[src/rtl/pc_rv32i_n_vp.sv]
// Program counter register for an RV32I-style core.
// Holds one N-bit value. On each rising clock edge it either resets,
// loads pc_in, or holds.
// The reset input keeps its legacy name async_reset, but it acts
// synchronously: it only takes effect on a rising clock edge.
module pc_rv32i_n_vp #(
    parameter int             N           = 32,
    parameter logic [N-1:0]   RESET_VALUE = {N{1'b0}}
) (
    input  logic             clock,
    input  logic             async_reset,
    input  logic [N-1:0]     pc_in,
    input  logic             enabler,
    output logic [N-1:0]     pc_out
);

    logic [N-1:0] pc_q;
    logic [N-1:0] pc_d;

    // Next-state select: load pc_in when enabled, otherwise keep the current value.
    always_comb begin
        pc_d = pc_q;
        if (enabler == 1'b1) begin
            pc_d = pc_in;
        end else begin
            pc_d = pc_q;
        end
    end

    // PC register: synchronous reset takes priority over a load on the same edge.
    always_ff @(posedge clock) begin
        if (async_reset == 1'b1) begin
            pc_q <= RESET_VALUE;
        end else begin
            pc_q <= pc_d;
        end
    end

    assign pc_out = pc_q;

endmodule

[config.mk]
export PLATFORM = asap7
export DESIGN_NAME = pc_rv32i_n_vp
export DESIGN_NICKNAME = d
export VERILOG_FILES = /design/src/rtl/pc_rv32i_n_vp.sv
export SDC_FILE = /design/constraint.sdc
export NUM_CORES = 1
export LEC_CHECK = 0
export BUFFER_PORTS_ARGS = -buffer_cell BUFx3_ASAP7_75t_R
export CAP_MARGIN = 5
export CORE_MARGIN = 3
export CORE_UTILIZATION = 45
export CORNER = BC
export CTS_CLUSTER_DIAMETER = 15
export DETAILED_ROUTE_END_ITERATION = 16
export PLACE_DENSITY = 0.74
export SYNTH_ARGS = -nofsm -noshare
export SYNTH_HDL_FRONTEND = slang
export SYNTH_SLANG_ARGS = --single-unit
[constraint.sdc]
# times in ps, capacitances in fF
create_clock -name clock -period 200 [get_ports clock]
set_input_delay 40 -clock clock [delete_from_list [all_inputs] [get_ports clock]]
set_output_delay 40 -clock clock [all_outputs]
set_load 0.5 [all_outputs]
==> results.txt, run 1 <==
n_diodes -> 0
DRT iter0 DRCs -> 32
CTS Buffer Depth -> 2
Peak supply drop -> 4520 µV
clock slew at the register clock pins of the worst setup and hold paths -> 25 ps
most frequent cells in the layout -> BUFx3 (69), INVx1 (32), NAND2x1 (32), AOI21x1 (32), DFFHQNx1 (32)
# DRC -> 0
post-synthesis sequential area ratio -> 42.4%
GPL Wtd Cong -> 0.517
Total Wirelength -> 492 µm
final hold vios -> 0
Root Buffer -> BUFx2
Rows -> 25
WP depth -> 2
type of the most critical hold path -> in2reg
post-CTS sizing -> 0
Avg Cell Area, Syn -> 0.129 µm²
Power per Cell Area -> 20300 nW/µm²
Max-slew headroom -> 64.4%
CTS Buf Count -> 5
CP Capture Type -> output pin
routed length per placed instance -> 1.71 µm
number of library cell types mapped by synthesis -> 9
WP data arrival -> 101 ps
DR WL M4 -> 83 µm
total gr overflow -> 0
Post-DP Area -> 27.8 µm²
Die ar. -> 169 µm²
HPWL after DPL -> 414 µm
CTS tree -> done
worst r2r path cells -> 2
drt pass-1 iters -> 2
Max-Cap Viols -> 0
YS warnings -> 1
status -> finished, final reports clean
max reg flops -> 32
worst path bufs/invs -> 2
worst hold stages -> 3
Setup-failing EPs final -> 0
CP startpoint -> pc_out[26]
crit path kind -> reg2out
leakage dissipation -> 18.9 nW
Fin Setup TNS -> 0 ps
min-delay src -> pc_in[27]
vias in the first global route -> 1472
Core Area -> 47.0 µm²
H-tree level count -> 2
post-synthesis adder-cell area fraction -> 0%
RSZ-0062 raised after global routing -> no
most common cell after layout, fill and taps aside -> BUFx3
Antenna Violating Nets Remaining -> 0
post-DR vias/cell -> 4.99
largest family of logic cells by synthesized area -> simple AND/OR/NAND/NOR gates
routed vias -> 1438
register area -> 9.33 µm²
Final Total Pwr -> 0.586 mW
post-synthesis xor/xnor area fraction -> 0%
initial core utilization -> 46.8%
area grow syn2layout -> 31.4%
GRT Overall Usage -> 3.62%
clk_skew -> 0 ps
CP Launch Type -> flip-flop
pre-CTS WS -> 54.0 ps
area of the multi-input gates -> 9.45 µm²
Simple-Gate Fraction of Synth Area -> 26.0%
Post-Layout Inst Area -> 28.9 µm²
setup ws final -> 59.0 ps
IO Count -> 67
Max stage delay on crit path -> 42 ps
maximum fanout along the worst path -> 2
fraction of the mapped netlist area in compound gates -> 17.0%
Slowest-stage cell, CP -> DFFHQNx1
share of cells above drive strength 1 -> 46.2%
CP delay by family, top -> flip-flops
worst-skew pair later-pin latency -> 38 ps
Worst Max-Slew Pin Slew -> 114 ps
worst r2r src -> pc_out[29]
net count after synthesis -> 206
die width -> 13.0 µm
I/O Buffers -> 66
M3 routed WL -> 188 µm
largest net degree at the start of global routing -> 34
Die Height -> 13.0 µm
synthesized area -> 22.0 µm²
fin crit period -> 141 ps
max-slew violation count -> 0
Fill cells -> 260
synthesized instance count -> 171
fmax -> 7090 MHz
Post-CTS Setup Inserts -> 0
first-pass GRT wire length -> 742 µm
CTS Hold Bufs -> 0
Layout Nets -> 272
Tcrit/Tclk final -> 70.5%
worst-path cell chain -> INVx1 -> BUFx3
Seq cells post-synth -> 32
WP data required -> 160 ps
wl on M2 -> 155 µm
Clock Sinks -> 32
-- through the flow --
stage / instances / hold WS [ps] / util, %
after floorplan: 171 / 42.9 / -
after global placement: 280 / 46.0 / 59.2
after detailed placement: 280 / 46.2 / 59.2
after CTS: 288 / 10.6 / 61.5
after global routing: 288 / 9.36 / 61.5
final: 288 / 11.7 / 61.5
-- cells by family after synthesis --
group,after synthesis
and+or+nand+nor,64
buffers and inverters,43
AOI/OAI and AO/OA,32
DFF,32
-- synth_stat cells (all sizes together) --
| cell | instances | area share [%] |
|---|---|---|
| AOI21 | 32 | 17 |
| BUF | 11 | 8.3 |
| DFFHQN | 32 | 42 |
| INV | 32 | 6.4 |
| NAND2 | 32 | 13 |
| OR2 | 32 | 13 |
-- routing by layer --
metal | share of wire (%) | global-route usage [%]
M2 | 32 | 6.11
M3 | 38 | 5.83
M4 | 17 | 3.24
M5 | 13 | 3.05
M6 | 0 | 0
M7 | 0 | 0
-- path summary, 6_finish.rpt --
check / to / slack (ps)
setup / recovery: pc_out[26] / 59
hold / removal: pc_out[27] / 12
setup reg to reg: pc_out[29] / 115
hold reg to reg: pc_out[13] / 47
-- power breakdown --
part / switching (mW) / internal [mW] / total (mW)
sequential: 0.00710 / 0.254 / 0.261
clock: 0.0911 / 0.136 / 0.227
combinational: 0.0425 / 0.0555 / 0.0981
total: 0.141 / 0.445 / 0.586
-- worst register-to-register path, stage delays in order, from the launching register on --
cell and delay, ps:
DFFHQNx1 41, OR2x4 25, AOI21x1 9
-- cell type report --
class | instances | area share [%]
Multi-Input combinational cell | 96 | 32.7
Clock inverter | 1 | 0.252
Sequential cell | 32 | 32.3
Timing Repair Buffer | 70 | 21.4
Tap cell | 50 | 5.04
Inverter | 32 | 4.84
Clock buffer | 7 | 3.58
Note: power is estimated with default switching activity, not from simulation.
==> inputs of run 2 (changes only) <==
--- a/config.mk
+++ b/config.mk
@@ -12,7 +12,7 @@
 export CORNER = BC
 export CTS_CLUSTER_DIAMETER = 15
 export DETAILED_ROUTE_END_ITERATION = 16
-export PLACE_DENSITY = 0.74
+export PLACE_DENSITY = 0.76
 export SYNTH_ARGS = -nofsm -noshare
 export SYNTH_HDL_FRONTEND = slang
 export SYNTH_SLANG_ARGS = --single-unit
==> constraint.sdc (replaced) <==
# times in ps, capacitances in fF
create_clock -name clock -period 125 [get_ports clock]
set_input_delay 25 -clock clock [delete_from_list [all_inputs] [get_ports clock]]
set_output_delay 25 -clock clock [all_outputs]
set_load 0.5 [all_outputs]
==> run 2 against run 1 <==
The flow now finishes with violations (setup timing). Count of clock-buffer cells in the layout stayed put. Flip-flop and latch count stayed put. Final area is 9.6% higher. Combinational power is 92% higher. Wire length is 10% higher. Worst setup slack worse by 60 ps. Cell count is 14% higher. Critical endpoint is now pc_out[28]. Largest cell class unchanged.
==> results.txt, run 2 (synthesized netlist as in run 1, its figures left out) <==
fmax -> 7950 MHz
area grow syn2layout -> 44.0%
HPWL after DPL -> 425 µm (+2.8%)
Max-slew headroom -> 89.7% (+25 points)
RSZ-0062 raised after global routing -> yes
H-tree level count -> 2 (unchanged)
Peak supply drop -> 4940 µV (+9.3%)
most frequent cells in the layout -> BUFx3 (69), BUFx2 (43)
GPL Wtd Cong -> 0.502 (-2.9%)
WP data arrival -> 101 ps (about the same)
Core Area -> 47.0 µm² (unchanged)
max reg flops -> 32 (unchanged)
Power per Cell Area -> 26500 nW/µm² (+31%)
Die ar. -> 169 µm² (unchanged)
clock slew at the register clock pins of the worst setup and hold paths -> 24 ps (about the same)
Worst Max-Slew Pin Slew -> 32.8 ps (-81.3 ps)
DR WL M4 -> 98 µm (+18%)
CP Launch Type -> flip-flop
final hold slack -> 9.53 ps (-2.15 ps)
initial core utilization -> 46.8% (unchanged)
# DRC -> 0 (unchanged)
Clk pwr share -> 27.8% (-11 points)
drt pass-1 iters -> 4 (+2)
Setup-failing EPs final -> 4 (+4)
switching power -> 0.226 mW (+61%)
Die Height -> 13.0 µm (unchanged)
n_diodes -> 0 (unchanged)
first-pass GRT wire length -> 833 µm (+12%)
routed length per placed instance -> 1.65 µm (-3.4%)
status -> finished, violations left
largest net degree at the start of global routing -> 23 (-32%)
CP Capture Type -> output pin
CTS Buf Count -> 5 (unchanged)
WP data required -> 100 ps (-60 ps)
IO Count -> 67 (unchanged)
share of cells above drive strength 1 -> 54.1% (+7.9 points)
clk_skew -> 0 ps (unchanged)
total gr overflow -> 0 (unchanged)
crit path kind -> reg2out
post-DR vias/cell -> 4.90 (-1.9%)
DRT iter0 DRCs -> 50 (+56%)
Max-Cap Viols -> 0 (unchanged)
Total Wirelength -> 543 µm (+10%)
Tcrit/Tclk final -> 101%
GRT Overall Usage -> 4.01% (+0.39 points)
M3 routed WL -> 213 µm (+13%)
vias in the first global route -> 1658 (+13%)
sw frac -> 27.0% (+2.9 points)
final hold vios -> 0 (unchanged)
leakage dissipation -> 20.5 nW (+8.4%)
Post-CTS Setup Inserts -> 0 (unchanged)
wl on M2 -> 178 µm (+15%)
pre-CTS WS -> 5.46 ps (-48.5 ps)
routed vias -> 1612 (+12%)
failing checks -> setup timing
Top Metal Used -> M5
Layout Nets -> 313 (+15%)
CTS Buffer Depth -> 2 (unchanged)
max-slew violation count -> 0 (unchanged)
I/O Buffers -> 66 (unchanged)
CTS tree -> done
Root Buffer -> BUFx2
Clock Sinks -> 32 (unchanged)
setup ws final -> -0.740 ps (-59.8 ps)
Flop pwr share -> 49.7% (+5.2 points)
internal power -> 0.613 mW (+38%)
die width -> 13.0 µm (unchanged)
Rows -> 25 (unchanged)
combinational share of power -> 22.5% (+5.8 points)
fin crit period -> 126 ps
Fin Setup TNS -> -1.06 ps (-1.06 ps)
worst-skew pair later-pin latency -> 36 ps (about the same)
Antenna Violating Nets Remaining -> 0 (unchanged)
type of the most critical hold path -> in2reg
maximum fanout along the worst path -> 2 (unchanged)
most common cell after layout, fill and taps aside -> BUFx3
run 2: repair_timing:
action | CTS | global route
endpoints found under the setup margin | 22 | 32
gates resized for setup | 0 | 0
hold endpoints to repair | 32 | 0
hold buffers | 38 | 0
run 2: layer usage:
| metal | global-route usage, % | up-vias |
|---|---|---|
| M1 | - | 715 |
| M6 | 0 | 0 |
| M7 | 0 | - |
| M3 | 6.71 | 82 |
| M2 | 6.91 | 774 |
| M4 | 4.00 | 41 |
| M5 | 2.45 | 0 |
run 2: metrics by stage:
step	std cells	cell area (µm²)	power (mW)	utilization, %
2_1_floorplan	171	22.0	0.530	-
3_3_place_gp	283	28.3	0.595	60.1
3_5_place_dp	283	28.3	0.595	60.1
4_1_cts	329	31.7	0.844	67.4
5_1_grt	329	31.7	0.866	67.4
6_report	329	31.7	0.839	67.4
run 2: layout make-up:
cell class,count,area (µm²)
clock buffer,7,0.598
clock inverter,1,0.0729
fill,246,15.3
inverter,32,1.40
multi-input combinational,96,9.45
sequential,32,9.33
tap,50,1.46
timing repair buffer,111,9.39
run 2: critical path, stage by stage, from the launching register on:
cell and delay [ps]:
DFFHQNx1 42, INVx1 7, BUFx3 13
run 2: worst paths after layout:
check / from / endpoint / slack (ps) / cells past startpoint
max: pc_out[28] / pc_out[28] / -0.7 / 2
min: pc_in[28] / pc_out[28] / 10 / 4
max reg2reg: pc_out[9] / pc_out[9] / 37 / 3
min reg2reg: pc_out[7] / pc_out[7] / 46 / 2
run 2: power by group through the flow:
stage	Sequential, mW	Combinational [mW]	Clock, mW
after floorplan	0.430	0.0996	0
after global placement	0.432	0.163	0
after detailed placement	0.432	0.164	0
after CTS	0.417	0.191	0.237
after global routing	0.418	0.199	0.248
final	0.417	0.188	0.233
